## src/rtl/ddr_wr_arb.sv

```systemverilog
// Two-port AXI write arbiter in front of a single DDR write port.
// Define WLAST_CHK_EN to drive m_axi_wlast from the beat counter and flag source WLAST mismatches.
module ddr_wr_arb #(
    parameter int ADDR_WIDTH = 31,
    parameter int DATA_WIDTH = 512,
    parameter int ID_WIDTH   = 4
) (
    input  logic                    clk,
    input  logic                    rst_n,
    input  logic [ADDR_WIDTH-1:0]   s0_axi_awaddr,
    input  logic [7:0]              s0_axi_awlen,
    input  logic                    s0_axi_awvalid,
    output logic                    s0_axi_awready,
    input  logic [DATA_WIDTH-1:0]   s0_axi_wdata,
    input  logic [DATA_WIDTH/8-1:0] s0_axi_wstrb,
    input  logic                    s0_axi_wlast,
    input  logic                    s0_axi_wvalid,
    output logic                    s0_axi_wready,
    output logic [1:0]              s0_axi_bresp,
    output logic                    s0_axi_bvalid,
    input  logic                    s0_axi_bready,
    input  logic [ADDR_WIDTH-1:0]   s1_axi_awaddr,
    input  logic [7:0]              s1_axi_awlen,
    input  logic                    s1_axi_awvalid,
    output logic                    s1_axi_awready,
    input  logic [DATA_WIDTH-1:0]   s1_axi_wdata,
    input  logic [DATA_WIDTH/8-1:0] s1_axi_wstrb,
    input  logic                    s1_axi_wlast,
    input  logic                    s1_axi_wvalid,
    output logic                    s1_axi_wready,
    output logic [1:0]              s1_axi_bresp,
    output logic                    s1_axi_bvalid,
    input  logic                    s1_axi_bready,
    output logic [ID_WIDTH-1:0]     m_axi_awid,
    output logic [ADDR_WIDTH-1:0]   m_axi_awaddr,
    output logic [7:0]              m_axi_awlen,
    output logic [2:0]              m_axi_awsize,
    output logic [1:0]              m_axi_awburst,
    output logic                    m_axi_awvalid,
    input  logic                    m_axi_awready,
    output logic [DATA_WIDTH-1:0]   m_axi_wdata,
    output logic [DATA_WIDTH/8-1:0] m_axi_wstrb,
    output logic                    m_axi_wlast,
    output logic                    m_axi_wvalid,
    input  logic                    m_axi_wready,
    input  logic [ID_WIDTH-1:0]     m_axi_bid,
    input  logic [1:0]              m_axi_bresp,
    input  logic                    m_axi_bvalid,
    output logic                    m_axi_bready,
    output logic [1:0]              grant,
    output logic                    wlast_err
);

    typedef enum logic [1:0] {IDLE, ADDR, DATA} state_e;

    state_e                state_q, state_d;
    logic                  own_q, own_d;
    logic                  prio_q, prio_d;
    logic [ADDR_WIDTH-1:0] addr_q, addr_d;
    logic [7:0]            len_q, len_d;
    logic [7:0]            cnt_q, cnt_d;
    logic                  pick;
    logic                  own_wvalid;
    logic                  own_wlast;
    logic                  beat;
    logic                  last_beat;
    logic                  in_data;
    logic                  unused_bid;
`ifdef WLAST_CHK_EN
    logic                  err_q, err_d;
    logic                  exp_last;
`endif

    assign unused_bid = ^m_axi_bid;

    always_comb begin
        state_d        = state_q;
        own_d          = own_q;
        prio_d         = prio_q;
        addr_d         = addr_q;
        len_d          = len_q;
        cnt_d          = cnt_q;
        s0_axi_awready = 1'b0;
        s1_axi_awready = 1'b0;
        in_data        = (state_q == DATA);
        // prio_q names the port that wins a tie
        pick       = s1_axi_awvalid & (~s0_axi_awvalid | prio_q);
        own_wvalid = own_q ? s1_axi_wvalid : s0_axi_wvalid;
        own_wlast  = own_q ? s1_axi_wlast : s0_axi_wlast;
        beat       = in_data & own_wvalid & m_axi_wready;
`ifdef WLAST_CHK_EN
        err_d       = err_q;
        exp_last    = (cnt_q == len_q);
        last_beat   = beat & exp_last;
        m_axi_wlast = in_data & exp_last;
        wlast_err   = err_q;
`else
        last_beat   = beat & own_wlast;
        m_axi_wlast = in_data & own_wlast;
        wlast_err   = 1'b0;
`endif
        unique case (state_q)
            IDLE: begin
                if (s0_axi_awvalid | s1_axi_awvalid) begin
                    s0_axi_awready = ~pick & rst_n;
                    s1_axi_awready = pick & rst_n;
                    own_d   = pick;
                    prio_d  = ~pick;
                    addr_d  = pick ? s1_axi_awaddr : s0_axi_awaddr;
                    len_d   = pick ? s1_axi_awlen : s0_axi_awlen;
                    state_d = ADDR;
                end
            end
            ADDR: begin
                if (m_axi_awready) begin
                    cnt_d   = 8'd0;
                    state_d = DATA;
                end
            end
            DATA: begin
                if (beat) begin
                    cnt_d = cnt_q + 8'd1;
`ifdef WLAST_CHK_EN
                    if (own_wlast != exp_last) err_d = 1'b1;
`endif
                    if (last_beat) state_d = IDLE;
                end
            end
            default: state_d = IDLE;
        endcase

        m_axi_awid    = ID_WIDTH'(own_q);
        m_axi_awaddr  = addr_q;
        m_axi_awlen   = len_q;
        m_axi_awsize  = 3'd6;
        m_axi_awburst = 2'b01;
        m_axi_awvalid = (state_q == ADDR);
        m_axi_wvalid  = in_data & own_wvalid;
        m_axi_wdata   = own_q ? s1_axi_wdata : s0_axi_wdata;
        m_axi_wstrb   = own_q ? s1_axi_wstrb : s0_axi_wstrb;
        s0_axi_wready = in_data & ~own_q & m_axi_wready;
        s1_axi_wready = in_data & own_q & m_axi_wready;
        grant         = (state_q == IDLE) ? 2'b00 : (own_q ? 2'b10 : 2'b01);

        // write responses are steered by ID alone, decoupled from the W burst
        s0_axi_bvalid = m_axi_bvalid & ~m_axi_bid[0];
        s1_axi_bvalid = m_axi_bvalid & m_axi_bid[0];
        s0_axi_bresp  = m_axi_bresp;
        s1_axi_bresp  = m_axi_bresp;
        m_axi_bready  = m_axi_bid[0] ? s1_axi_bready : s0_axi_bready;
    end

    always_ff @(posedge clk or negedge rst_n) begin
        if (!rst_n) begin
            state_q <= IDLE;
            own_q   <= 1'b0;
            prio_q  <= 1'b0;
            addr_q  <= '0;
            len_q   <= 8'd0;
            cnt_q   <= 8'd0;
`ifdef WLAST_CHK_EN
            err_q   <= 1'b0;
`endif
        end else begin
            state_q <= state_d;
            own_q   <= own_d;
            prio_q  <= prio_d;
            addr_q  <= addr_d;
            len_q   <= len_d;
            cnt_q   <= cnt_d;
`ifdef WLAST_CHK_EN
            err_q   <= err_d;
`endif
        end
    end

endmodule
```

## config.mk

```make
export PLATFORM = ihp-sg13g2
export DESIGN_NAME = ddr_wr_arb
export DESIGN_NICKNAME = d
export VERILOG_FILES = /design/src/rtl/ddr_wr_arb.sv
export SDC_FILE = /design/constraint.sdc
export NUM_CORES = 1
export LEC_CHECK = 0
export BUFFER_PORTS_ARGS = -buffer_cell sg13g2_buf_2
export CAP_MARGIN = 25
export CORE_AREA = 20 20 634 637
export DETAILED_ROUTE_END_ITERATION = 8
export DIE_AREA = 0 0 654 657
export GPL_ROUTABILITY_DRIVEN = 1
export GPL_TIMING_DRIVEN = 0
export PLACE_DENSITY_LB_ADDON = 0.12
export SYNTH_ARGS = -nofsm -noshare
export SYNTH_HDL_FRONTEND = slang
export SYNTH_SLANG_ARGS = --single-unit
export TNS_END_PERCENT = 5
```

## constraint.sdc

```tcl
create_clock -name clk -period 1.1 [get_ports clk]
set_clock_uncertainty 0.15 [all_clocks]
set_input_delay 0.165 -clock clk [delete_from_list [all_inputs] [get_ports clk]]
set_output_delay 0.165 -clock clk [all_outputs]
set_load 0.05 [all_outputs]
```

## ihp-sg13g2_excerpts/config.mk

```make
# Excerpt of ihp-sg13g2/config.mk
# The design's config.mk overrides what is set with ?=.
export DONT_USE_CELLS += \
sg13g2_lgcp_1 \
sg13g2_sighold \
sg13g2_slgcp_1 \
sg13g2_dfrbp_2
export IO_PLACER_V ?= Metal2
export IO_PLACER_H ?= Metal3
export CORE_MARGIN ?= 17.5
export PLACE_DENSITY ?= 0.65
export MIN_ROUTING_LAYER    ?= Metal2
export MAX_ROUTING_LAYER    ?= Metal5
```

## ihp-sg13g2_excerpts/tech.lef

```lef
# Excerpt of ihp-sg13g2/lef/sg13g2_tech.lef
LAYER Metal1
  TYPE ROUTING ;
  DIRECTION HORIZONTAL ;
  PITCH 0.42 ;
  WIDTH 0.16 ;
END Metal1
LAYER Metal2
  TYPE ROUTING ;
  DIRECTION VERTICAL ;
  PITCH 0.48 ;
  WIDTH 0.20 ;
END Metal2
LAYER Metal3
  TYPE ROUTING ;
  DIRECTION HORIZONTAL ;
  PITCH 0.42 ;
  WIDTH 0.20 ;
END Metal3
LAYER Metal4
  TYPE ROUTING ;
  DIRECTION VERTICAL ;
  PITCH 0.48 ;
  WIDTH 0.20 ;
END Metal4
LAYER Metal5
  TYPE ROUTING ;
  DIRECTION HORIZONTAL ;
  PITCH 0.42 ;
  WIDTH 0.20 ;
END Metal5
# Excerpt of ihp-sg13g2/lef/sg13g2_stdcell.lef
SITE CoreSite
  CLASS CORE ;
  SIZE 0.48 BY 3.78 ;
END CoreSite
```

## ihp-sg13g2_excerpts/setRC.tcl

```tcl
# Excerpt of ihp-sg13g2/setRC.tcl
# Resistance in kohm and capacitance in pF, per um of wire. Final timing uses extracted values instead.
set_layer_rc -layer Metal2 -resistance 2.53519E-03 -capacitance 1.69121E-04
set_layer_rc -layer Metal3 -resistance 1.54329E-03 -capacitance 1.82832E-04
set_layer_rc -layer Metal4 -resistance 6.31424E-04 -capacitance 1.66454E-04
set_layer_rc -layer Metal5 -resistance 6.84051E-04 -capacitance 8.57431E-05
set_wire_rc -signal -resistance 2.07259E-03 -capacitance 1.73072E-04
set_wire_rc -clock -resistance 2.48603E-03 -capacitance 1.44812E-04
```

## ihp-sg13g2_excerpts/cells.lib

```liberty
/* Parts of the Liberty data used for synthesis and timing (excerpt, values as in the source). It
   holds, for a selection of cell families, the type with the most instances after synthesis of the
   first run. It also covers part of the worst setup path after layout of the first run. Some of
   that path's arcs have their delay table, in full. Where several tables fit an arc's edges, the
   slowest sets its delay; tables that set no delay on this path are left out. Everything else is
   left out. */
/* ihp-sg13g2/lib/sg13g2_stdcell_typ_1p20V_25C.lib */
library (sg13g2_stdcell_typ_1p20V_25C) {
  delay_model : table_lookup;
  capacitive_load_unit (1,pf);
  leakage_power_unit : "1pW";
  time_unit : "1ns";
  voltage_unit : "1V";
  nom_temperature : 25;
  nom_voltage : 1.2;
  operating_conditions (sg13g2_stdcell_typ_1p20V_25C) {
    process : 1;
    temperature : 25;
    voltage : 1.2;
  }
  lu_table_template (TIMING_DELAY_7x7ds1) {
    variable_1 : input_net_transition;
    variable_2 : total_output_net_capacitance;
  }
  cell (sg13g2_buf_4) {
    area : 14.5152;
    cell_leakage_power : 337.354;
    pin (X) {
      direction : "output";
      function : "A";
      max_capacitance : 1.2;
    }
    pin (A) {
      direction : "input";
      capacitance : 0.00370215;
      rise_capacitance : 0.0038592;
      fall_capacitance : 0.00354511;
    }
  }
  cell (sg13g2_buf_8) {
    area : 23.5872;
    pin (X) {
      direction : "output";
      function : "A";
      max_capacitance : 2.4;
      timing () {
        related_pin : "A";
        timing_sense : positive_unate;
        timing_type : combinational;
        cell_fall (TIMING_DELAY_7x7ds1) {
          index_1 ("0.0186, 0.0966, 0.174, 0.3294, 0.6408, 1.263, 2.5074");
          index_2 ("0.001, 0.1872, 0.312, 0.5184, 0.864, 1.44, 2.4");
          values ( \
            "0.0630408, 0.128584, 0.164302, 0.222447, 0.319423, 0.480942, 0.749679", \
            "0.100198, 0.166951, 0.202729, 0.260967, 0.357986, 0.519298, 0.787991", \
            "0.124937, 0.193854, 0.229647, 0.287936, 0.384826, 0.546217, 0.814808", \
            "0.160674, 0.234479, 0.270332, 0.328381, 0.425315, 0.58644, 0.855168", \
            "0.209615, 0.292884, 0.329405, 0.386781, 0.483137, 0.643491, 0.912004", \
            "0.270826, 0.368124, 0.405768, 0.465241, 0.5607, 0.720198, 0.98756", \
            "0.347584, 0.465706, 0.509064, 0.569767, 0.666411, 0.82741, 1.09411" \
          );
        }
      }
    }
    pin (A) {
      direction : "input";
      capacitance : 0.00856578;
      rise_capacitance : 0.00870885;
      fall_capacitance : 0.00842272;
    }
  }
  cell (sg13g2_dfrbpq_1) {
    area : 48.9888;
    cell_leakage_power : 510.516;
    pin (Q) {
      direction : "output";
      function : "IQ";
      max_capacitance : 0.3;
    }
    pin (CLK) {
      direction : "input";
      capacitance : 0.00276968;
      rise_capacitance : 0.00296935;
      fall_capacitance : 0.00253673;
    }
    pin (D) {
      direction : "input";
      capacitance : 0.00141962;
      rise_capacitance : 0.00140953;
      fall_capacitance : 0.00142972;
    }
    pin (RESET_B) {
      direction : "input";
      capacitance : 0.00508666;
      rise_capacitance : 0.00509659;
      fall_capacitance : 0.00507838;
    }
    ff (IQ,IQN) {
      clear : "RESET_B'";
      clocked_on : "CLK";
      next_state : "D";
    }
  }
  cell (sg13g2_dfrbpq_2) {
    area : 50.8032;
    pin (Q) {
      direction : "output";
      function : "IQ";
      max_capacitance : 0.6;
      timing () {
        related_pin : "CLK";
        timing_sense : non_unate;
        timing_type : rising_edge;
        cell_rise (TIMING_DELAY_7x7ds1) {
          index_1 ("0.0186, 0.0966, 0.174, 0.3294, 0.6408, 1.263, 2.5074");
          index_2 ("0.001, 0.0468, 0.078, 0.1296, 0.216, 0.36, 0.6");
          values ( \
            "0.167479, 0.239245, 0.282804, 0.354412, 0.474129, 0.673521, 1.006", \
            "0.205028, 0.276785, 0.320311, 0.392013, 0.511729, 0.711206, 1.04357", \
            "0.230715, 0.302456, 0.345941, 0.417511, 0.537241, 0.736556, 1.0695", \
            "0.269105, 0.340814, 0.384362, 0.455974, 0.575667, 0.774967, 1.10725", \
            "0.3243, 0.396061, 0.439583, 0.511148, 0.630938, 0.830225, 1.16242", \
            "0.400433, 0.47233, 0.515871, 0.587529, 0.707205, 0.906748, 1.23883", \
            "0.502744, 0.575123, 0.618683, 0.690349, 0.810033, 1.00941, 1.34157" \
          );
        }
      }
    }
    pin (CLK) {
      direction : "input";
      capacitance : 0.00277906;
      rise_capacitance : 0.00297907;
      fall_capacitance : 0.00254571;
    }
    pin (D) {
      direction : "input";
      capacitance : 0.00142328;
      rise_capacitance : 0.00141333;
      fall_capacitance : 0.00143324;
    }
    pin (RESET_B) {
      direction : "input";
      capacitance : 0.00513072;
      rise_capacitance : 0.00514108;
      fall_capacitance : 0.00512209;
    }
    ff (IQ,IQN) {
      clear : "RESET_B'";
      clocked_on : "CLK";
      next_state : "D";
    }
  }
  cell (sg13g2_mux2_1) {
    area : 18.144;
    cell_leakage_power : 246.339;
    pin (X) {
      direction : "output";
      function : "(!S*A0)+(S*A1)";
      max_capacitance : 0.3;
    }
    pin (A0) {
      direction : "input";
      capacitance : 0.00278055;
      rise_capacitance : 0.00282301;
      fall_capacitance : 0.00273808;
    }
    pin (A1) {
      direction : "input";
      capacitance : 0.00288461;
      rise_capacitance : 0.0029269;
      fall_capacitance : 0.00284232;
    }
    pin (S) {
      direction : "input";
      capacitance : 0.00505031;
      rise_capacitance : 0.00509659;
      fall_capacitance : 0.00500403;
    }
  }
  cell (sg13g2_mux2_2) {
    area : 19.9584;
    pin (X) {
      direction : "output";
      function : "(!S*A0)+(S*A1)";
      max_capacitance : 0.6;
      timing () {
        related_pin : "S";
        timing_sense : negative_unate;
        timing_type : combinational;
        when : "(A0 * !A1)";
        cell_fall (TIMING_DELAY_7x7ds1) {
          index_1 ("0.0186, 0.0966, 0.174, 0.3294, 0.6408, 1.263, 2.5074");
          index_2 ("0.001, 0.0468, 0.078, 0.1296, 0.216, 0.36, 0.6");
          values ( \
            "0.15996, 0.238554, 0.27659, 0.335951, 0.43254, 0.592519, 0.858846", \
            "0.193317, 0.272163, 0.310003, 0.369416, 0.466192, 0.626262, 0.892759", \
            "0.214624, 0.293276, 0.331283, 0.390525, 0.48729, 0.647503, 0.913652", \
            "0.245266, 0.323874, 0.36169, 0.42102, 0.517797, 0.677954, 0.944068", \
            "0.28999, 0.36845, 0.406695, 0.465923, 0.56268, 0.722743, 0.98889", \
            "0.352524, 0.431608, 0.469421, 0.528779, 0.62552, 0.785975, 1.05203", \
            "0.437078, 0.517357, 0.555379, 0.61486, 0.71183, 0.872073, 1.13843" \
          );
        }
      }
    }
    pin (A0) {
      direction : "input";
      capacitance : 0.00277208;
      rise_capacitance : 0.00281155;
      fall_capacitance : 0.0027326;
    }
    pin (A1) {
      direction : "input";
      capacitance : 0.00287527;
      rise_capacitance : 0.00291488;
      fall_capacitance : 0.00283566;
    }
    pin (S) {
      direction : "input";
      capacitance : 0.00504218;
      rise_capacitance : 0.0050886;
      fall_capacitance : 0.00499575;
    }
  }
  cell (sg13g2_nand4_1) {
    area : 10.8864;
    cell_leakage_power : 91.5718;
    pin (Y) {
      direction : "output";
      function : "!(A*B*C*D)";
      max_capacitance : 0.3;
    }
    pin (A) {
      direction : "input";
      capacitance : 0.00287103;
      rise_capacitance : 0.00290247;
      fall_capacitance : 0.00283958;
    }
    pin (B) {
      direction : "input";
      capacitance : 0.00301034;
      rise_capacitance : 0.00310698;
      fall_capacitance : 0.00291369;
    }
    pin (C) {
      direction : "input";
      capacitance : 0.00302907;
      rise_capacitance : 0.00313842;
      fall_capacitance : 0.00291972;
    }
    pin (D) {
      direction : "input";
      capacitance : 0.00299934;
      rise_capacitance : 0.00312127;
      fall_capacitance : 0.00287742;
    }
  }
}
```

; After elaboration in Yosys (flattened, before gate mapping)
; Cells that the tools add are included.
[op_classes]
add_sub_neg = 0
mul = 0
div = 0
order_cmp = 0
n_eq_ne = 6
n_shift = 0
muxes = 18
n_bitwise = 19
reduce_logical = 3
[ops]
columns = cell, n
row1 = $mux 512, 1
row2 = $mux 64, 1
row3 = $mux 31, 1
row4 = $and 1x1->1, 13
row5 = $mux 2, 6
row6 = $mux 8, 1
row7 = $mux 1, 7
row8 = $ne 2x2->1 const B, 3
row9 = $pmux 2 s3, 1
row10 = $not 1->1, 4
row11 = $reduce_and 4->1, 1
row12 = $eq 2x1->1 const B, 1
row13 = $eq 2x2->1 const B, 1
row14 = $logic_not 2->1, 1
row15 = $ne 2x1->1 const B, 1
row16 = $or 1x1->1, 2
row17 = $reduce_and 2->1, 1
[word_totals]
regBits = 43
latch_bits = 0
ramBits = 0
romBits = 0
memories = 0

; Logic depth before layout (Yosys ltp)
; Gate-level depths: netlist of the first run.
[logic_depth]
depth_word = 7
depth_mapped = 6
mapped_depth_nobuf = 3

; Worst setup path after synthesis of the first run
; Ideal clock, no wire load.
[synth_path]
kind = reg-to-output
from = reg own_q
to = out s0_axi_wready
arrival_ns = 0.970
path_slack_ns = -0.185
path_stages_with_launch = 5
n_path_buf = 3
cell_sequence = dfrbpq_1 -> buf_4 -> buf_8 -> buf_4 -> nor3_1
[synth_via]
elab_chain_len = 3
[synth_lines]
columns = element, line_no
row1 = "start, declared", 57  ; logic own_q, own_d;
row2 = "start signal, assigned", 166  ; own_q <= own_d;
row3 = $not 1->1, 141  ; s0_axi_wready = in_data & ~own_q & m_axi_wready;
row4 = $and 1x1->1 (2 in a row), 141
row5 = "end, declared", 18  ; output logic s0_axi_wready,
; Every way passes these cells.

; Worst setup path after layout of the first run
[layout_path]
from = reg own_q
to = out m_axi_wdata[275]
[layout_via]
elab_chain_len = 1
[layout_lines]
columns = element, line_no
row1 = $mux 512, 139  ; m_axi_wdata = own_q ? s1_axi_wdata : s0_axi_wdata;
row2 = "end, declared", 41  ; output logic [DATA_WIDTH-1:0] m_axi_wdata,
; Every way passes these cells.

; Use of the excerpt's cells after synthesis of the first run
[synth_cells_by_type]
columns = lib_cell, n, area_um2
row1 = mux2_1, 577, 10469.1
row2 = nand4_1, 79, 860.0
row3 = buf_4, 65, 943.5
row4 = dfrbpq_1, 43, 2106.5
row5 = buf_8, 11, 259.5
row6 = other types (19), 154, 1351.7
row7 = all cells, 929, 15990.3

; Cell delays on the worst setup path of the routed design of the first run
; With extracted wires. A load is pins plus wire; the timer also models wire resistance, so a delay can differ from the table's value at that load.
[layout_path_start]
kind = reg-to-output
launch_clock_arrival_ns = 0.1691
[layout_arcs]
columns = lib_cell, arc, edges, input_wire_delay_ns, input_transition_ns, fanout, load_pF, cell_delay_ns
row1 = dfrbpq_2, CLK to Q, rise to rise, 0.0000, 0.0248, 2, 0.0406, 0.2315
row2 = buf_16, A to X, rise to rise, 0.0018, 0.0927, 8, 0.1698, 0.1188
row3 = buf_16, A to X, rise to rise, 0.0038, 0.0567, 1, 0.0283, 0.0796
row4 = buf_8, A to X, rise to rise, 0.0014, 0.0226, 3, 0.0771, 0.0864
row5 = buf_16, A to X, rise to rise, 0.0021, 0.0502, 8, 0.1472, 0.0956
row6 = buf_8, A to X, rise to rise, 0.0109, 0.0539, 3, 0.0304, 0.0845
row7 = buf_8, A to X, rise to rise, 0.0001, 0.0293, 8, 0.0700, 0.0876
row8 = mux2_2, S to X, rise to fall, 0.0007, 0.0466, 1, 0.0629, 0.2685
row9 = buf_8, A to X, fall to fall, 0.0038, 0.1218, 1, 0.0531, 0.1268
[layout_capture]
arrival_ns = 1.3737
t_required_ns = 0.7850
path_slack_ns = -0.5887

==> results of run 1 <==
==> sequential cells by signal, indices dropped and copies added (netlist names) <==
signal        flops
prio_q            1
m_axi_awaddr     31
state_q           2
own_q             1
m_axi_awlen       8
==> cell usage after synthesis (2+ instances only) <==
cell,instances
mux2_1,577
nor2_1,2
nand3_1,39
nor2b_1,2
inv_1,2
and2_1,3
nand2_1,6
nor2_2,2
buf_8,11
dfrbpq_1,43
nand2b_1,5
a21oi_1,2
a21o_1,2
buf_2,18
nor3_1,2
o21ai_1,41
nand4_1,79
buf_4,65
buf_1,22
and3_1,2
==> per-layer routing <==
layer | up-vias | track usage [%] | wire (um)
Metal5 | - | 0.02268 | 2822
Metal4 | 324 | 0.3997 | 7239
Metal3 | 798 | 16.60 | 157700
Metal2 | 8809 | 21.02 | 162600
Metal1 | 7602 | - | -
==> report_power, final <==
part	total, mW	internal [mW]	switching, mW
sequential	3.53	3.18	0.350
clock	1.84	1.20	0.620
combinational	46.2	21.7	24.5
==> final cells by class <==
type | instances | area share [%]
Multi-Input combinational cell | 766 | 29.45
Sequential cell | 43 | 4.920
Clock buffer | 9 | 0.9503
Timing Repair Buffer | 1989 | 58.66
Tie cell | 9 | 0.1520
Clock inverter | 5 | 0.06335
Antenna cell | 15 | 0.1901
Buffer | 116 | 5.575
Inverter | 2 | 0.03801
==> final timing paths <==
| check | cells after the start | endpoint |
|---|---|---|
| hold reg to reg | 2 | m_axi_awlen[2] |
| setup / recovery | 8 | m_axi_wdata[275] |
| hold / removal | 3 | m_axi_awaddr[30] |
| max in group asynchronous | 4 | m_axi_awaddr[2] |
| setup reg to reg | 6 | m_axi_awaddr[2] |
| min in group asynchronous | 2 | state_q[1] |
==> logic make-up after synthesis <==
kind of cell | count (synthesis) | share of synthesized area [%]
and+or+nand+nor | 144 | 9.055
other | 2 | 0.09077
buffers and inverters | 118 | 9.611
muxes | 577 | 65.47
AOI/OAI and AO/OA | 45 | 2.598
DFF | 43 | 13.17
==> worst max-delay path: stages, from the launching register on <==
cell and delay (ns):
dfrbpq_2 0.23, buf_16 0.12, buf_16 0.08, buf_8 0.09, buf_16 0.10, buf_8 0.08, buf_8 0.09, mux2_2 0.27
buf_8 0.13
==> through the flow <==
step           util, %  cells  power (mW)  hold WS [ns]
6_report         11.44   2954       51.56       0.03985
3_3_place_gp     8.811   2809       38.46        0.1628
2_1_floorplan        -    936       25.18        0.1106
5_1_grt          11.43   2950       53.49       0.02865
3_5_place_dp     9.012   2913       39.24        0.1659
4_1_cts          10.40   2933       47.05       0.01883
==> repair_timing <==
| item | 4_1_cts | 5_1_grt |
|---|---|---|
| resized for setup | 776 | 512 |
| pin swaps | 5 | 15 |
| setup endpoints to repair | 634 | 635 |
| gates cloned | 0 | 0 |
| hold buffers | 0 | 0 |
| setup buffers | 6 | 6 |
==> results.tsv, run 1 <==
metric	value	unit
mostFrequentLayoutCells	buf_2, mux2_1, buf_8	
cp_max_fo	8	
startpoint_type	flip-flop	
grt_pass1_wl	372200	um
drc_errors	0	
cts_max_level	3	
io_pins	1890	
synth_flop_cell	dfrbpq_1	
die-area	429700	um2
leakage	21150	nW
nWellTaps	0	
grt_usage	9.422	%
routed_wl	330400	um
synthDominantCellAreaShare	65.47	%
critPathKind	reg2out	
outcome	finished with violations	
firstDrtPassIters	7	
max_cap_viol_count	0	
hold_violations	0	
ant_nets	0	
synth_top_area_cell	mux2_1	
register_area	2114	um2
tightest_slew	0.2962	ns
start_util	4.257	%
setup_tns	-238.37	ns
grt_setup_unrepaired	yes	
overflow	0	
required	0.78	ns
hold_path_class	in2reg	
syn_inst	929	
synth_area_per_cell	17.21	um2
fmax	592.2	MHz
portBuffers	1873	
cp.arrival	1.37	ns
syn_area	15990	um2
slew_headroom	88.19	%
chipWidth	654	um
slew_viol_final	0	
yosysSeqAreaShare	13.17	%
netlist_top_cells_area	mux2_1, dfrbpq_1, buf_4, nand4_1, o21ai_1	
vias_per_cell	5.935	
nFillCells	28510	
setup_viol	622	
min_period_over_period	153.5	%
area_growth	168.7	%
finalNetCount	4185	
cts_buffers	9	
clk_latency	0.17	ns
clock-sinks	43	
die_y	657	um
clockRootBuffer	buf_16	
rr_startpoint	state_q[0]	
violations	negative setup slack	
drtIter0Drc	1134	
vias	17530	
hp-start	s0_axi_awaddr[30]	
fin_ws	-0.5887	ns
dpl.hpwl	319600	um
synth_warnings	1	
multiInputGateArea	12650	um2
worst_setup_path_end_kind	primary output	
clockBufferDepth	2	
drv_fanout	0	
antenna_found_initial	204	
num_rows	162	
routabilityCongestion	0.6569	
yosys.cell_types.count	24	
ir_drop	13.61	mV
clkTransAtPathRegs	0.03	ns
dpl_worst_slack	-1.446	ns
mostFrequentLayoutCell	buf_2	
power_per_cell_area	1200	nW/um2
drive_gt1_share	76.08	%
grt_pass1_vias	18460	
period_minus_slack	1.689	ns
routedWlPerCell	111.8	um
ys_ff_latch	43	
setup.worst_path.start	own_q	
fin_area	42960	um2
grt_max_degree	9	
cts_tree	built	
rrSetupSlack	-0.13	ns
place_area	33850	um2
coreArea	375600	um2
Note: power is estimated with default switching activity, not from simulation.
==> inputs of run 2 (changes only) <==
RECOVER_POWER = 50   (was default)
==> run 2 against run 1 <==
  * The flow still finishes with violations (negative setup slack)
  * Register-to-register slack hardly changed
  * Non-clock buffer count stayed put
  * Setup slack worse by 0.0089 ns
  * Wire length hardly changed
  * Via count is 0.14% higher
  * Flip-flop and latch count stayed put
  * Combinational power hardly changed
  * Maximum frequency is 0.52% lower
  * Critical path type unchanged
  * Largest power group unchanged
==> results.tsv, run 2 (same netlist as run 1, synthesis figures left out) <==
metric	value	unit
grt_setup_unrepaired	yes	
period_minus_slack	1.698	ns
critical_path.max_stage_delay	0.27	ns
slew_headroom	88.04	%
fin_area	42910	um2
crit_family	buffers and inverters	
fin_ws	-0.5975	ns
antenna_found_initial	204	
overflow	0	
leakage	21140	nW
hold_path_class	in2reg	
area_growth	168.4	%
mostFrequentLayoutCells	buf_2, mux2_1, buf_8	
portBuffers	1873	
clock-sinks	43	
cpMaxStageDelayCell	mux2_2	
coreArea	375600	um2
routed_wl	330400	um
drc_errors	0	
cts_max_level	3	
fin_util	11.42	%
max_cap_viol_count	0	
mostFrequentLayoutCell	buf_2	
clockRootBuffer	buf_16	
drtIter0Drc	1126	
grt_pass1_wl	372200	um
vias_per_cell	5.942	
ir_drop	13.60	mV
cts_tree	built	
routabilityCongestion	0.6569	
clkTransAtPathRegs	0.03	ns
clockBufferDepth	2	
grt_pass1_vias	18460	
worst_setup_path_end_kind	primary output	
place_area	33850	um2
power_per_cell_area	1201	nW/um2
grt_max_degree	9	
num_rows	162	
ant_nets	0	
chipWidth	654	um
timing.hold.ws	0.04011	ns
tightest_slew	0.2999	ns
clk_latency	0.17	ns
drv_fanout	0	
die-area	429700	um2
grt_usage	9.422	%
fmax	589.1	MHz
drive_gt1_share	75.06	%
largest_reg_flops	31	
critPathKind	reg2out	
die_y	657	um
slew_viol_final	0	
cp_max_fo	8	
violations	negative setup slack	
hold_violations	0	
setup_viol	622	
cp_common_cell	buf_8	
setup_tns	-242.51	ns
postCtsHoldBufs	0	
outcome	finished with violations	
io_pins	1890	
start_util	4.257	%
cts_buffers	9	
cp.arrival	1.38	ns
vias	17560	
finalNetCount	4185	
firstDrtPassIters	5	
min_period_over_period	154.3	%
cp_num_buf_inv	7	
dpl.hpwl	319600	um
nWellTaps	0	
crit_chain	buf_16 -> buf_16 -> buf_8 -> buf_16 -> buf_8 -> buf_8 -> mux2_2 -> buf_8	
nFillCells	28520	
startpoint_type	flip-flop	
routedWlPerCell	111.8	um
required	0.78	ns
## run 2: area by class of cell
type	instances	area, um2	area share, %
clock inverters	5	27.22	0.06342
diodes	16	87.09	0.2030
flip-flops and latches	43	2114	4.926
clock buffers	9	408.2	0.9514
plain buffers	116	2395	5.581
inverters	2	16.33	0.03805
repair buffers	1989	25150	58.60
tie cells	9	65.32	0.1522
multi-input cells	766	12650	29.48
## run 2: metrics by stage
stage / total power, mW / instances / worst slack, ns
detailed placement: 39.24 / 2913 / -1.446
CTS: 47.05 / 2933 / -0.7265
finish: 51.52 / 2955 / -0.5975
floorplan: 25.18 / 936 / -0.007866
global placement: 38.46 / 2809 / -0.7891
global route: 53.41 / 2950 / -0.7695
## run 2: path summary, 6_finish.rpt
path                       slack, ns          endpoint  depth (start not counted)               from
hold reg to reg                 0.17    m_axi_awlen[2]                          2     m_axi_awlen[2]
hold / removal                  0.04  m_axi_awaddr[30]                          3  s0_axi_awaddr[30]
setup reg to reg               -0.14   m_axi_awaddr[2]                          6         state_q[0]
min in group asynchronous       0.23        state_q[1]                          2              rst_n
max in group asynchronous      -0.09    m_axi_awlen[5]                          4              rst_n
setup / recovery               -0.60  m_axi_wdata[275]                          8              own_q
## run 2: where the power goes
| part | switching [mW] | total [mW] | internal, mW |
|---|---|---|---|
| clock network | 0.625 | 1.85 | 1.20 |
| registers | 0.351 | 3.53 | 3.18 |
| logic | 24.5 | 46.1 | 21.6 |
| total | 25.5 | 51.5 | 26.0 |
## run 2: repair_timing
item | in CTS | in global routing
setup endpoints to repair | 634 | 635
setup buffers | 6 | 6
gates resized for setup | 776 | 512
pin swaps | 5 | 15
## run 2: layer usage
layer	track usage [%]	wire [um]	up-vias
Metal4	0.3997	7289	314
Metal3	16.60	157800	804
Metal1	-	-	7606
Metal5	0.02268	2864	-
Metal2	21.02	162500	8834
## run 2: worst min-delay path, delay by kind of cell
family | cells | cell delay, ns
buffers and inverters | 1 | 0.06
and+or+nand+nor | 2 | 0.10
==> inputs of run 3 (changes only) <==
ABC_AREA = 0   (was default)
CELL_PAD_IN_SITES_DETAIL_PLACEMENT = 0   (was default)
CELL_PAD_IN_SITES_GLOBAL_PLACEMENT = 1   (was default)
CORE_AREA = 20 20 627 630   (was 20 20 634 637)
CTS_BUF_LIST = sg13g2_buf_4 sg13g2_buf_8   (was default)
DIE_AREA = 0 0 647 650   (was 0 0 654 657)
==> run 3 against run 2 <==
  * The run still ends with negative setup slack unresolved
  * Sequential power is 2% lower
  * Largest power group unchanged
  * First-iteration DRC count increased by 10%
  * Largest cell class unchanged
  * Via count is 2.8% higher
  * Maximum frequency increased by 2.8%
  * Utilization increased by 0.34 points
  * Die area is 2.1% lower
==> results.tsv, run 3 (same netlist as run 1, synthesis figures left out) <==
metric	value	unit
tightest_slew	0.3226	ns
outcome	finished with violations	
largest_reg_flops	31	
grt_pass1_wl	378100	um
die_y	650	um
slew_headroom	87.13	%
fin_util	11.76	%
io_pins	1890	
rr_startpoint	state_q[1]	
place_area	33880	um2
start_util	4.358	%
grt_usage	9.766	%
grt_max_degree	9	
nWellTaps	0	
placedCellCount	2914	
fmax	605.6	MHz
routabilityCongestion	0.6616	
clk_latency	0.20	ns
vias_per_cell	5.949	
worst_setup_path_end_kind	primary output	
routed_wl	334000	um
fin_area	43160	um2
grt_setup_unrepaired	yes	
period_minus_slack	1.651	ns
min_period_over_period	150.1	%
cp.arrival	1.34	ns
dpl_worst_slack	-1.274	ns
max_cap_viol_count	0	
p_switching	25.75	mW
seqPwrFrac	6.8	%
metal3_length	149400	um
wl_metal4	6382	um
area_growth	169.9	%
internal_power	24.96	mW
mostFrequentLayoutCells	buf_2, mux2_1, buf_8	
ir_drop	11.48	mV
critPathKind	reg2out	
hp-start	s1_axi_awaddr[0]	
setup_viol	649	
nFillCells	27890	
coreArea	366900	um2
hold_path_class	in2reg	
drive_gt1_share	73.17	%
p_clk_share	2.4	%
hold_depth	3	
rrSetupSlack	-0.40	ns
drtIter0Drc	1244	
antenna_found_initial	160	
startpoint_type	flip-flop	
finalNetCount	4257	
netSwitchingFraction	50.76	%
hold_path_end	m_axi_awaddr[0]	
clockBufferDepth	2	
ant_nets	0	
cts_max_level	3	
drc_errors	0	
clkTransAtPathRegs	0.04	ns
overflow	0	
drv_fanout	0	
chipWidth	647	um
vias	18040	
hold_violations	0	
violations	negative setup slack	
slew_viol_final	0	
finalNonFillerCells	3033	
power_per_cell_area	1176	nW/um2
dpl.hpwl	322700	um
regToRegEndpoint	m_axi_awaddr[4]	
firstDrtPassIters	5	
setup_tns	-252.73	ns
p_comb_share	90.8	%
mostFrequentLayoutCell	buf_2	
clock-sinks	43	
wl_metal2	176400	um
grt_pass1_vias	19020	
r2r_cells	7	
cts_buffers	9	
cp_max_fo	8	
die-area	420600	um2
routedWlPerCell	110.1	um
num_rows	160	
cts_tree	built	
clockRootBuffer	buf_8	
portBuffers	1873	
leakage	20580	nW
fin_ws	-0.5512	ns
required	0.78	ns
-- run 3: cell count changes in the layout (fill, tap and decap cells not counted), moves of 13 or more --
cell / delta
buf_4: -97
buf_8: -13
dlygate4sd3_1: +59
buf_1: +16
buf_2: +110
-- run 3: through the flow --
stage | total power, mW | hold slack [ns]
6_report | 50.73 | 0.01966
5_1_grt | 52.83 | 0.004743
4_1_cts | 46.55 | 0.0002119
2_1_floorplan | 25.18 | 0.1106
3_5_place_dp | 39.73 | 0.1656
3_3_place_gp | 38.86 | 0.1653
-- run 3: layout make-up --
cell class / count / area, um2 / area share, %
Timing Repair Buffer: 2063 / 25780 / 59.74
Multi-Input combinational cell: 766 / 12640 / 29.30
Buffer: 114 / 2183 / 5.058
Sequential cell: 43 / 2110 / 4.890
Clock buffer: 9 / 212.3 / 0.4919
Antenna cell: 22 / 119.8 / 0.2775
Tie cell: 9 / 65.32 / 0.1514
Clock inverter: 5 / 27.22 / 0.06306
Inverter: 2 / 10.89 / 0.02523
-- run 3: how the worst max path moves through the flow --
stage	startpoint	endpoint	slack (ns)	cells past startpoint
after floorplan	own_q	m_axi_wdata[124]	-0.008	4
after global placement	own_q	m_axi_wdata[495]	-0.72	5
after detailed placement	own_q	m_axi_wdata[99]	-1.27	7
after CTS	own_q	m_axi_wdata[471]	-0.74	9
after global routing	own_q	m_axi_wdata[471]	-0.77	9
final	own_q	m_axi_wdata[456]	-0.55	10
-- run 3: layer usage --
metal   global-route usage, %  part of all wire (%)  vias to the layer above
Metal4                 0.1128                   1.9                      164
Metal1                      -                     -                     7757
Metal3                  15.97                    45                      786
Metal2                  23.59                    53                     9337
Metal5                0.02399                  0.53                        -
-- run 3: worst max-delay path: stages, from the launching register on --
cell and delay (ns):
dfrbpq_2 0.21, buf_16 0.10, buf_16 0.07, buf_16 0.06
buf_16 0.07, buf_16 0.07, buf_1 0.08, buf_8 0.09
buf_16 0.08, mux2_1 0.18, buf_8 0.10
-- run 3: timing repair --
action                                  CTS  global route
hold endpoints to repair                 33            13
endpoints found under the setup margin  627           629
setup buffers                            16            10
hold buffers                             43            16
gates resized for setup                 608           549
-- run 3: power groups by stage --
stage | Combinational, mW | Clock, mW | Sequential, mW
after detailed placement | 36.3 | 0 | 3.47
after global routing | 48.0 | 1.30 | 3.52
after CTS | 41.9 | 1.22 | 3.47
final | 46.1 | 1.21 | 3.46
after floorplan | 20.7 | 0 | 4.47
after global placement | 35.4 | 0 | 3.46
